--- src/rtl/sram_if_pkg.sv ---
// Shared element-width codes and mask helpers for the fabric-to-SRAM port.
// Masks are built at the widest supported word and truncated by the caller.
package sram_if_pkg;

  localparam int unsigned MAX_W      = 64;
  localparam int unsigned MAX_SUB_AW = 6;

  typedef enum logic [2:0] {
    CONF_1B  = 3'd0,
    CONF_2B  = 3'd1,
    CONF_4B  = 3'd2,
    CONF_8B  = 3'd3,
    CONF_16B = 3'd4,
    CONF_32B = 3'd5
  } conf_e;

  function automatic logic [2:0] conf_clamp(input logic [7:0] conf, input logic [2:0] max_conf);
    return (conf > {5'b0, max_conf}) ? max_conf : conf[2:0];
  endfunction

  // 1<<64 wraps to zero in 64-bit arithmetic, so the full-word case still yields all ones.
  function automatic logic [MAX_W-1:0] elem_mask(input logic [MAX_SUB_AW-1:0] sub, input logic [2:0] conf);
    logic [MAX_W-1:0] low;
    low = (MAX_W'(1) << (7'd1 << conf)) - MAX_W'(1);
    return low << (sub << conf);
  endfunction

endpackage

--- src/rtl/sram_if_lane.sv ---
// Combinational element lane: bit mask, replicated write word and extracted element.
// Zero latency; no flow control of its own.
module sram_if_lane
  import sram_if_pkg::*;
#(
  parameter int DATA_W = 32,
  parameter int SUB_AW = $clog2(DATA_W)
) (
  input  logic [DATA_W-1:0] word_i,
  input  logic [SUB_AW-1:0] sub_i,
  input  logic [2:0]        conf_i,
  output logic [DATA_W-1:0] mask_o,
  output logic [DATA_W-1:0] rep_o,
  output logic [DATA_W-1:0] elem_o
);

  logic [MAX_SUB_AW-1:0] sub_w;
  logic [DATA_W-1:0]     low_mask;
  logic [SUB_AW-1:0]     rep_idx_mask;

  always_comb begin
    sub_w               = '0;
    sub_w[SUB_AW-1:0]   = sub_i;
    mask_o              = DATA_W'(elem_mask(sub_w, conf_i));
    low_mask            = DATA_W'(elem_mask(MAX_SUB_AW'(0), conf_i));
    // Replication: bit i of the word takes bit (i mod W) of the element.
    for (int b = 0; b < SUB_AW; b++) rep_idx_mask[b] = (b < int'(conf_i));
    for (int i = 0; i < DATA_W; i++) rep_o[i] = word_i[SUB_AW'(i) & rep_idx_mask];
    elem_o = (word_i >> (sub_w << conf_i)) & low_mask;
  end

endmodule

--- src/rtl/sram_fabric_port.sv ---
// Fabric-to-SRAM port: registered request, masked element write, aligned element read.
// Read data in cycle 1+RD_LAT (bypass) or 2+RD_LAT (registered); never stalls.
module sram_fabric_port
  import sram_if_pkg::*;
#(
  parameter int DATA_W  = 32,
  parameter int BASE_AW = 9,
  parameter int SUB_AW  = $clog2(DATA_W),
  parameter int CONF_W  = 3,
  parameter int RD_LAT  = 1
) (
  input  logic                      clk,
  input  logic                      rst,
  input  logic [DATA_W-1:0]         d_fabric_in,
  input  logic                      csb,
  input  logic                      web,
  input  logic [BASE_AW+SUB_AW-1:0] addr,
  input  logic [CONF_W-1:0]         conf,
  input  logic                      out_reg,
  output logic [DATA_W-1:0]         d_sram_in,
  output logic [DATA_W-1:0]         w_mask,
  output logic                      csb_sync,
  output logic                      web_sync,
  output logic [BASE_AW-1:0]        baseaddr_sync,
  input  logic [DATA_W-1:0]         d_sram_out,
  output logic [DATA_W-1:0]         d_fabric_out,
  output logic                      rd_valid
);

  localparam logic [2:0] MAX_CONF = 3'(SUB_AW);

  logic                csb_q, web_q;
  logic [BASE_AW-1:0]  base_q;
  logic [SUB_AW-1:0]   sub_q;
  logic [CONF_W-1:0]   conf_q;
  logic [DATA_W-1:0]   data_q;

  logic [2:0]          conf_eff;
  logic [SUB_AW-1:0]   sub_eff;
  logic                wr_en, rd_req;
  logic [DATA_W-1:0]   wr_mask, wr_elem_unused;

  logic [RD_LAT-1:0]   trk_vld_q;
  logic [SUB_AW-1:0]   trk_sub_q  [RD_LAT];
  logic [2:0]          trk_conf_q [RD_LAT];
  logic                head_vld;
  logic [DATA_W-1:0]   rd_elem, rd_mask_unused, rd_rep_unused;

  logic                out_reg_q, ovld_q, idle;
  logic [DATA_W-1:0]   hold_q, hold_d;

  always_ff @(posedge clk or posedge rst) begin
    if (rst) begin
      csb_q  <= 1'b1;
      web_q  <= 1'b1;
      base_q <= '0;
      sub_q  <= '0;
      conf_q <= '0;
      data_q <= '0;
    end else begin
      csb_q  <= csb;
      web_q  <= web;
      base_q <= addr[BASE_AW-1:0];
      sub_q  <= addr[BASE_AW +: SUB_AW];
      conf_q <= conf;
      data_q <= d_fabric_in;
    end
  end

  always_comb begin
    conf_eff = conf_clamp(8'(conf_q), MAX_CONF);
    for (int b = 0; b < SUB_AW; b++) sub_eff[b] = sub_q[b] & (b < SUB_AW - int'(conf_eff));
  end

  assign wr_en         = !csb_q && !web_q;
  assign rd_req        = !csb_q && web_q;
  assign csb_sync      = csb_q;
  assign web_sync      = web_q;
  assign baseaddr_sync = base_q;
  assign w_mask        = wr_en ? wr_mask : '0;

  sram_if_lane #(.DATA_W(DATA_W), .SUB_AW(SUB_AW)) u_wr_lane (
    .word_i (data_q),
    .sub_i  (sub_eff),
    .conf_i (conf_eff),
    .mask_o (wr_mask),
    .rep_o  (d_sram_in),
    .elem_o (wr_elem_unused)
  );

  // Tracker head lines up with the cycle in which the macro's dout is valid.
  always_ff @(posedge clk or posedge rst) begin
    if (rst) begin
      trk_vld_q <= '0;
      for (int i = 0; i < RD_LAT; i++) begin
        trk_sub_q[i]  <= '0;
        trk_conf_q[i] <= '0;
      end
    end else begin
      trk_vld_q[0]  <= rd_req;
      trk_sub_q[0]  <= sub_eff;
      trk_conf_q[0] <= conf_eff;
      for (int i = 1; i < RD_LAT; i++) begin
        trk_vld_q[i]  <= trk_vld_q[i-1];
        trk_sub_q[i]  <= trk_sub_q[i-1];
        trk_conf_q[i] <= trk_conf_q[i-1];
      end
    end
  end

  assign head_vld = trk_vld_q[RD_LAT-1];

  sram_if_lane #(.DATA_W(DATA_W), .SUB_AW(SUB_AW)) u_rd_lane (
    .word_i (d_sram_out),
    .sub_i  (trk_sub_q[RD_LAT-1]),
    .conf_i (trk_conf_q[RD_LAT-1]),
    .mask_o (rd_mask_unused),
    .rep_o  (rd_rep_unused),
    .elem_o (rd_elem)
  );

  // out_reg only moves when nothing is in flight, so two reads can never complete together.
  assign idle   = !(|trk_vld_q) && !ovld_q;
  assign hold_d = head_vld ? rd_elem : hold_q;

  always_ff @(posedge clk or posedge rst) begin
    if (rst) begin
      out_reg_q <= 1'b0;
      ovld_q    <= 1'b0;
      hold_q    <= '0;
    end else begin
      if (idle) out_reg_q <= out_reg;
      ovld_q <= head_vld && out_reg_q;
      hold_q <= hold_d;
    end
  end

  assign d_fabric_out = out_reg_q ? hold_q : hold_d;
  assign rd_valid     = out_reg_q ? ovld_q : head_vld;

endmodule

--- config.mk ---
export PLATFORM = asap7
export DESIGN_NAME = sram_fabric_port
export DESIGN_NICKNAME = d
export VERILOG_FILES = /design/src/rtl/sram_if_pkg.sv /design/src/rtl/sram_if_lane.sv /design/src/rtl/sram_fabric_port.sv
export SDC_FILE = /design/constraint.sdc
export NUM_CORES = 1
export LEC_CHECK = 0
export ABC_AREA = 1
export BUFFER_PORTS_ARGS = -buffer_cell BUFx2_ASAP7_75t_R
export CORE_UTILIZATION = 25
export CORNER = WC
export DETAILED_ROUTE_END_ITERATION = 16
export PLACE_DENSITY = 0.43
export SYNTH_ARGS = -nofsm -noshare
export SYNTH_HDL_FRONTEND = slang
export SYNTH_SLANG_ARGS = --single-unit
--- constraint.sdc ---
# times in ps, capacitances in fF
create_clock -name clk -period 610 [get_ports clk]
set_clock_uncertainty 10 [all_clocks]
set_input_delay 30.5 -clock clk [delete_from_list [all_inputs] [get_ports clk]]
set_output_delay 30.5 -clock clk [all_outputs]
set_load 10 [all_outputs]
==> impl_metrics.yaml, run 1 <==
outcome:
  status: "finished with violations"
  failed_checks: "setup timing"
grt:
  global_route.usage.m4_pct: 2.64
  groute.usage.overall_pct: 7.99
  grt.m2_usage_pct: 16.2
  global_route.peak_usage_layer: "M3"
  grt_pass1_wl_mm: 5.34
  gr-usage-m3_pct: 17.6
  grt_pass1_vias: 9627
  grt.overflow.total: 0
  grt_max_degree: 61
synth:
  synth_cells: 838
  synth_seq_cells: 94
  ys.warnings.count: 1
  yosysUniqueCellTypes: 30
  synth.cell_area_um2: 109
  post_synth.cell_area_avg_um2: 0.130
  yosysSeqAreaShare_pct: 32.6
finish:
  layout-drive-gt1-share_pct: 48.6
  num_antenna_cells: 0
  combined_area_of_the_multi_input_logic_cells_um2: 67.9
  final.fill_count: 2150
  sequential_cell_area_um2: 35.6
  layout-area-overhead-vs-synth_pct: 57.4
  finish.utilization_pct: 39.7
  nets: 1520
floorplanning:
  core_area_um2: 433
  io_pins: 194
  floorplan.rows: 77
  die_height_um: 22.9
  initial_utilization_pct: 25.2
  die_area_um2: 525
  die_width_um: 22.9
sta:
  final.min_clock_period_ps: 668
  final.setup.worst_slack_ps: -58.3
  final_cycle_utilization_of_the_critical_path_pct: 110
  slew_headroom_pct: 27.6
  drv_slew: 0
  finalHoldViolations: 0
  max_slew.worst_pin.slew_ps: 232
  fmaxAchievable_ghz: 1.50
  setup_viol: 51
  grt_setup_unrepaired: "yes"
  fin_setup_tns_ps: -1566
clock_tree:
  clock_latency_ps: 106
  cts_max_path_buffers: 2
  cts_sinks: 94
  clock_edge_transition_at_the_registers_on_the_reported_setup_and_hold_paths_ps: 55
  clk_root_buffer_cell: "BUFx4"
  tritoncts: "built"
  cts_htree_levels: 3
  cts-buffers-inserted: 9
pwr:
  p_leak_nw: 2220
  power_mw: 0.492
  power.density_nw_per_um2: 2860
  worst_vdd_ir_mv: 1.34
route:
  post_drt_wl_per_cell_um: 2.19
  drt-pass1-iter-count: 4
  detail_route.vias_per_cell: 6.23
  final_antenna_net_count: 0
  drc: 0
  via_count: 9926
  route.final.wire_length_mm: 3.48
  drt_iter0_drc: 110
setup_path:
  cp-end-kind: "output port"
  critPathArrivalTime_ps: 628
  worstPathRequired_ps: 570
  critical_path.startpoint_type: "flip-flop"
  worstPathMaxFanout: 6
  worst-setup-path-type: "reg2out"
hold_path:
  hold_path.class: "in2async"
placement:
  port_buffers: 193
  dp_slack_ps: -2.17
  hpwlAfterDp_mm: 2.58
  place_congestion: 0.566
run:
  max_cap_violations: 0
placed cells by master (no fill, tap or decap), drive strengths merged, types with 4 or more instances in the layout:
| master | instances |
|---|---|
| BUF | 562 |
| OAI21 | 183 |
| AOI21 | 123 |
| INV | 95 |
| DFFASRHQN | 94 |
| TIEHI | 94 |
| NOR2 | 72 |
| AO21 | 63 |
| NAND2 | 38 |
| NOR3 | 27 |
| AND2 | 24 |
| OA21 | 18 |
| OR3 | 12 |
| AND3 | 11 |
| OAI22 | 10 |
| OR2 | 6 |
| CKINVDC | 4 |
flip-flops by register name, indices dropped and copies added (netlist names), 3 cells and up:
name	cells
sub_q	5
trk_sub_q	5
hold_q	32
data_q	32
trk_conf_q	3
conf_q	3
baseaddr_sync	9
routing by layer:
| metal | share of wire, % | wire (um) |
|---|---|---|
| M4 | 6.9 | 239 |
| M5 | 3.5 | 123 |
| M2 | 36 | 1260 |
| M6 | 0 | 0 |
| M3 | 53 | 1860 |
| M7 | 0 | 0 |
worst max-delay path: stages, from the launching register on:
cell and delay, ps:
DFFASRHQNx1 110, BUFx3 44, NAND2x2 37, BUFx12f 43
BUFx12f 28, OA21x2 43, NAND2x2 20, AOI21x1 36
NAND2x1 29, OR3x1 54, OAI22x1 29, BUFx6f 47
path summary, 6_finish.rpt:
kind | from | depth (start not counted) | slack [ps] | to
max | trk_conf_q[1] | 11 | -58 | d_fabric_out[29]
min | rst | 4 | 2 | baseaddr_sync[0]
max reg2reg | trk_conf_q[1] | 13 | 37 | hold_q[13]
min reg2reg | hold_q[13] | 1 | 70 | hold_q[13]
max in group asynchronous | rst | 5 | 387 | hold_q[5]
min in group clk | addr[0] | 5 | 10 | baseaddr_sync[0]
power breakdown:
group | total (mW) | switching [mW] | internal (mW)
sequential | 0.127 | 0.00759 | 0.120
clock | 0.0900 | 0.0607 | 0.0293
combinational | 0.275 | 0.166 | 0.107
total | 0.492 | 0.234 | 0.256
cells by family (layout without fill, tap and decap cells):
family | count (synthesis) | after routing | share of synthesized area (%)
other | 1 | 94 | 0.0400
AO/OA/AOI/OAI | 399 | 399 | 41.0
AND/OR/NAND/NOR | 191 | 191 | 17.6
flip-flops | 94 | 94 | 32.6
buffers and inverters | 153 | 661 | 8.72
Yosys cell counts:
cell type	count	area, um^2
AND2x2	23	2.01
AND2x4	1	0.146
AND3x1	11	0.962
AO21x1	63	5.51
AOI211x1	1	0.175
AOI21x1	123	14.3
BUFx2	37	2.70
BUFx3	18	1.57
BUFx4	1	0.102
BUFx4f	2	0.233
BUFx5	2	0.233
BUFx6f	4	0.583
DFFASRHQNx1	94	35.6
INVx1	78	3.41
INVx2	9	0.525
INVx3	1	0.0729
INVx4	1	0.0875
NAND2x1	35	3.06
NAND2x2	3	0.437
NAND3x1	1	0.160
NOR2x1	68	5.95
NOR2x2	4	0.583
NOR3x1	27	4.33
OA21x2	18	1.84
OA22x2	1	0.146
OAI21x1	183	21.3
OAI22x1	10	1.46
OR2x2	6	0.525
OR3x1	12	1.05
TIEHIx1	1	0.0437
final cells by class:
class,instances,area share (%)
repair buffers,553,30.5
inverters,89,2.65
clock buffers,9,0.534
repair inverters,3,0.161
multi-input cells,590,39.5
tie cells,94,2.39
clock inverters,7,0.967
flip-flops and latches,94,20.7
well taps,154,2.61
through the flow:
step / area, um^2 / cells / hold WS (ps)
final: 172 / 1593 / 1.87
after global routing: 172 / 1593 / 0.313
after CTS: 169 / 1567 / 3.54
after detailed placement: 131 / 1260 / 27.4
after global placement: 131 / 1260 / 27.3
after floorplan: 114 / 931 / 1.64
timing repair:
action / in CTS / in global routing
endpoints found under the hold margin: 111 / 3
hold buffers: 208 / 3
pin swaps: 92 / 76
setup buffers: 72 / 25
gates resized for setup: 373 / 46
gates cloned: 11 / 1
endpoints found under the setup margin: 84 / 81
Note: power is estimated with default switching activity, not from simulation.
==> run 2: changes to the inputs <==
CTS_BUF_LIST = BUFx16f_ASAP7_75t_R   (was default)
RECOVER_POWER = 25   (was default)
==> run 2 against run 1 <==
Against the previous run: largest cell class unchanged; first-iteration DRC count up 9.1%; die area stayed put; non-clock buffer count decreased by 88; utilization is 2.4 points lower; sequential share of layout area increased by 1.3 points; flip-flop and latch count stayed put; cell area shrank 5.9%; critical path depth increased by 1; worst setup slack gained 42 ps; the run ends with hold timing, capacitance limit, slew limit, setup timing unresolved; wire length down 3.1%; critical endpoint is now d_fabric_out[2]; clock power rose by 74%.
==> impl_metrics.yaml, run 2 (same netlist as run 1, synthesis figures left out) <==
outcome:
  status: "finished with violations"
  failed_checks: "hold timing, capacitance limit, slew limit, setup timing"
finish:
  mostFrequentLayoutCell: "BUFx2"
  layout-area-overhead-vs-synth_pct: 48.1
  sequential_cell_area_um2: 35.6
  layout-drive-gt1-share_pct: 43.5
  final_cells: 1503
  final.fill_count: 2192
  nets: 1430
  combined_area_of_the_multi_input_logic_cells_um2: 66.4
  num_antenna_cells: 0
  layout.cells.most_common_list: "BUFx2 (346), OAI21x1 (183), AOI21x1 (123)"
setup_path:
  critPathArrivalTime_ps: 586
  critical_path.startpoint_type: "flip-flop"
  worstPathMaxFanout: 7
  worstPathRequired_ps: 570
  cp-end-kind: "output port"
  worst-setup-path-type: "reg2out"
grt:
  groute.usage.overall_pct: 7.64
  grt_pass1_wl_mm: 5.08
  grt_pass1_vias: 9075
  grt_max_degree: 61
  grt.overflow.total: 0
clock_tree:
  cts_max_path_buffers: 2
  clk_root_buffer_cell: "BUFx16f"
  cts_htree_levels: 3
  cts-buffers-inserted: 9
  clock_latency_ps: 73
  tritoncts: "built"
  cts_sinks: 94
  clock_edge_transition_at_the_registers_on_the_reported_setup_and_hold_paths_ps: 22
sta:
  finalHoldViolations: 1
  final_cycle_utilization_of_the_critical_path_pct: 103
  setup_viol: 31
  final.setup.worst_slack_ps: -16.8
  drv_slew: 61
  slew_headroom_pct: -152
  grt_setup_unrepaired: "yes"
  fmaxAchievable_ghz: 1.60
  final.min_clock_period_ps: 627
  worst_hold_slack_ps: -0.420
  max_slew.worst_pin.slew_ps: 808
floorplanning:
  die_width_um: 22.9
  io_pins: 194
  core_area_um2: 433
  die_area_um2: 525
  floorplan.rows: 77
  die_height_um: 22.9
  initial_utilization_pct: 25.2
placement:
  dp_slack_ps: -2.17
  place.detailed.instances: 1260
  hpwlAfterDp_mm: 2.58
  place_congestion: 0.566
  port_buffers: 193
pwr:
  worst_vdd_ir_mv: 1.65
  power.density_nw_per_um2: 3330
  p_leak_nw: 1980
route:
  drc: 0
  via_count: 9535
  detail_route.vias_per_cell: 6.34
  route.final.wire_length_mm: 3.37
  drt-pass1-iter-count: 4
  final_antenna_net_count: 0
  post_drt_wl_per_cell_um: 2.24
  drt_iter0_drc: 120
run:
  max_cap_violations: 1
hold_path:
  hold_path.class: "in2reg"
-- run 2: cell count changes in the layout (fill, tap and decap cells not counted), sizes merged --
cell  delta
BUF     -88
INV      -2
-- run 2: final timing paths --
check | cells past startpoint | slack, ps | to | startpoint
setup / recovery | 12 | -17 | d_fabric_out[2] | trk_conf_q[2]
hold / removal | 3 | -0.4 | data_q[4] | d_fabric_in[4]
setup reg to reg | 13 | 42 | hold_q[13] | trk_conf_q[1]
hold reg to reg | 1 | 71 | hold_q[19] | hold_q[19]
max in group asynchronous | 4 | 42 | hold_q[5] | rst
min in group asynchronous | 3 | 189 | baseaddr_sync[8] | rst
-- run 2: area by class of cell --
cell class | instances | share of cell area (%)
multi-input combinational | 590 | 41.1
timing repair buffer | 465 | 26.0
sequential | 94 | 22.0
tap | 154 | 2.78
inverter | 89 | 2.69
tie | 94 | 2.54
clock buffer | 9 | 1.79
clock inverter | 7 | 1.03
timing repair inverter | 1 | 0.0451
-- run 2: critical path, cell delays in order, from the launching register on --
cell and delay [ps]:
DFFASRHQNx1 95, BUFx3 42, BUFx6f 27, AND2x4 38, AO21x1 41, AOI21x1 23
NAND2x1 24, BUFx2 37, NOR2x1 33, AND2x2 50, OAI21x1 30, OAI21x1 26
BUFx6f 44
-- run 2: timing repair --
item | CTS | global route
pin swaps | 65 | 66
resized for setup | 201 | 48
endpoints found under the setup margin | 67 | 67
hold buffers | 136 | 15
hold endpoints to repair | 52 | 17
setup buffers | 45 | 21
cloned | 6 | 4
-- run 2: power by group --
part | internal [mW] | switching (mW)
logic | 0.0921 | 0.160
registers | 0.121 | 0.00745
clock network | 0.0871 | 0.0694
total | 0.300 | 0.237
-- run 2: layer usage --
layer  up-vias  wire [um]  GRT usage (%)  part of all wire, %
M2        5309       1220           15.4                   36
M5           0        121           2.18                  3.6
M4         117        220           2.58                  6.5
M7           -          0              0                    0
M3         375       1810           16.8                   54
M1        3734          -              -                    -
M6           0          0              0                    0
-- run 2: metrics by stage --
step	TNS (ps)	utilization (%)	power, mW	instance area [um^2]	hold slack, ps
4_1_cts	-384	36.1	0.537	156	0.0667
3_5_place_dp	-2.17	30.3	0.343	131	27.4
2_1_floorplan	-59.6	-	0.302	114	1.64
3_3_place_gp	-1.80	30.3	0.343	131	27.3
5_1_grt	-1295	37.3	0.558	162	-0.470
6_report	-270	37.3	0.539	162	-0.420
==> run 3: changes to the inputs <==
HOLD_SLACK_MARGIN = 15.0   (was default)
PLACE_DENSITY = 0.5   (was 0.43)
==> run 3 against run 2 <==
Against the previous run: the run ends with slew limit, setup timing unresolved; clock-buffer cell count is the same; combinational power barely moved; hold slack better by 27 ps; first-iteration DRC count rose by 38%; clock power fell by 7%; utilization is 0.58 points lower; fmax grew 0.88%; sequential share of layout area rose by 0.35 points; register-to-register slack gained 20 ps; total power is 2.3% lower; critical path type unchanged; wire length fell by 1.5%.
==> impl_metrics.yaml, run 3 (same netlist as run 1, synthesis figures left out) <==
pwr:
  p_leak_nw: 1960
  worst_vdd_ir_mv: 1.55
  power.density_nw_per_um2: 3310
setup_path:
  worst-setup-path-type: "reg2out"
  ff2ff_setup_slack_ps: 63
  r2r_cells: 14
  cpPeakStageDelay_ps: 97
  critPathArrivalTime_ps: 581
  worstPathRequired_ps: 570
  cp-end-kind: "output port"
  worstPathMaxFanout: 8
  critical_path.startpoint_type: "flip-flop"
  worstSetupStartpoint: "trk_conf_q[0]"
  cells_along_the_critical_path: "BUFx3 > INVx4 > NOR2x2 > NAND2x1 > OAI21x1 > BUFx6f > BUFx12f > AOI21x1 > OAI21x1 > OR3x1 > OAI22x1 > BUFx6f"
  worst_flop_to_flop_path_startpoint: "trk_conf_q[2]"
  worst_path_max_delay_cell: "DFFASRHQNx1"
  reg2reg_to: "hold_q[1]"
  critPathCapture: "d_fabric_out[25]"
route:
  m2_length_mm: 1.22
  post_drt_wl_per_cell_um: 2.22
  m4_length_um: 264
  detail_route.vias_per_cell: 6.43
  wl_m3_mm: 1.74
  drt-pass1-iter-count: 4
  final_antenna_net_count: 0
  drt_iter0_drc: 166
  via_count: 9641
  route.final.wire_length_mm: 3.32
  drc: 0
finish:
  layout.cells.most_common_list: "BUFx2 (345), OAI21x1 (183), AOI21x1 (123)"
  mostFrequentLayoutCell: "BUFx2"
  final.fill_count: 2050
  combined_area_of_the_multi_input_logic_cells_um2: 65.3
  final_cells: 1500
  layout-area-overhead-vs-synth_pct: 45.7
  layout-drive-gt1-share_pct: 42.9
  sequential_cell_area_um2: 35.6
  nets: 1427
  num_antenna_cells: 0
  finish.utilization_pct: 36.7
  final_area_um2: 159
grt:
  grt_max_degree: 54
  grt_pass1_vias: 9451
  grt.overflow.total: 0
  grt_pass1_wl_mm: 5.13
  groute.usage.overall_pct: 7.68
sta:
  final.setup.worst_slack_ps: -11.3
  final_cycle_utilization_of_the_critical_path_pct: 102
  fmaxAchievable_ghz: 1.61
  fin_setup_tns_ps: -66.0
  slew_headroom_pct: -85.4
  max_slew.worst_pin.slew_ps: 593
  setup_viol: 15
  drv_slew: 43
  finalHoldViolations: 0
  grt_setup_unrepaired: "yes"
  final.min_clock_period_ps: 621
clock_tree:
  clk_root_buffer_cell: "BUFx16f"
  cts_sinks: 94
  cts_htree_levels: 3
  cts-buffers-inserted: 9
  tritoncts: "built"
  cts_max_path_buffers: 2
  clock_latency_ps: 70
  clock_edge_transition_at_the_registers_on_the_reported_setup_and_hold_paths_ps: 19
floorplanning:
  floorplan.rows: 77
  die_height_um: 22.9
  die_area_um2: 525
  die_width_um: 22.9
  initial_utilization_pct: 25.2
  core_area_um2: 433
  io_pins: 194
placement:
  hpwlAfterDp_mm: 2.46
  place.detailed.instances: 1262
  place_congestion: 0.562
  postPlaceCellArea_um2: 131
  port_buffers: 193
hold_path:
  hold_path.class: "in2reg"
  hold_depth: 4
outcome:
  failed_checks: "slew limit, setup timing"
  status: "finished with violations"
run:
  max_cap_violations: 0
## run 3: cell types whose count changed in the layout (fill, tap and decap cells not counted), sizes merged
| cell | previous run | this run |
|---|---|---|
| BUF | 474 | 470 |
| INV | 93 | 97 |
| CKINVDC | 4 | 1 |
## run 3: critical path: cells and delay by family, from the launching register on
kind,cells,cell delay [ps]
buffers and inverters,5,189
AOI/OAI and AO/OA,4,106
DFF,1,97
and+or+nand+nor,3,109
## run 3: routing by layer
metal / GRT usage, % / vias up / share of wire, %
M7: 0 / - / 0
M6: 0 / 0 / 0
M5: 1.91 / 0 / 2.9
M4: 2.88 / 118 / 7.9
M3: 16.5 / 462 / 52
M2: 16.0 / 5326 / 37
M1: - / 3735 / -
## run 3: layout make-up
class / count / share of cell area [%]
Sequential cell: 94 / 22.4
Tap cell: 154 / 2.82
Timing Repair inverter: 2 / 0.119
Clock buffer: 9 / 1.81
Clock inverter: 7 / 0.504
Multi-Input combinational cell: 590 / 41.0
Inverter: 89 / 2.78
Timing Repair Buffer: 461 / 26.0
Tie cell: 94 / 2.58
## run 3: repair_timing
item	in CTS	in global routing
setup buffers	38	17
hold endpoints to repair	93	0
pin swaps	32	42
setup endpoints to repair	73	67
hold buffers	156	0
gates cloned	10	1
gates resized for setup	207	42
## run 3: worst min path at each step
| stage | to | start | slack [ps] |
|---|---|---|---|
| final | out_reg_q | out_reg | 26 |
| after global routing | baseaddr_sync[0] | addr[0] | 23 |
| after CTS | out_reg_q | out_reg | 19 |
| after detailed placement | data_q[16] | d_fabric_in[16] | 27 |
| after global placement | data_q[26] | d_fabric_in[26] | 27 |
| after floorplan | baseaddr_sync[0] | addr[0] | 2 |
## run 3: where the power goes
| group | switching (mW) | internal (mW) | total (mW) |
|---|---|---|---|
| Combinational | 0.159 | 0.0907 | 0.252 |
| Clock | 0.0623 | 0.0836 | 0.146 |
| Sequential | 0.00755 | 0.121 | 0.129 |
| Total | 0.229 | 0.295 | 0.527 |
## run 3: per-stage QoR
step	setup WS (ps)	hold WS [ps]	total power, mW
2_1_floorplan	-17.2	1.64	0.302
3_3_place_gp	5.88	27.2	0.342
3_5_place_dp	1.96	27.4	0.342
4_1_cts	-17.7	18.6	0.526
5_1_grt	-34.0	23.4	0.544
6_report	-11.3	26.2	0.527
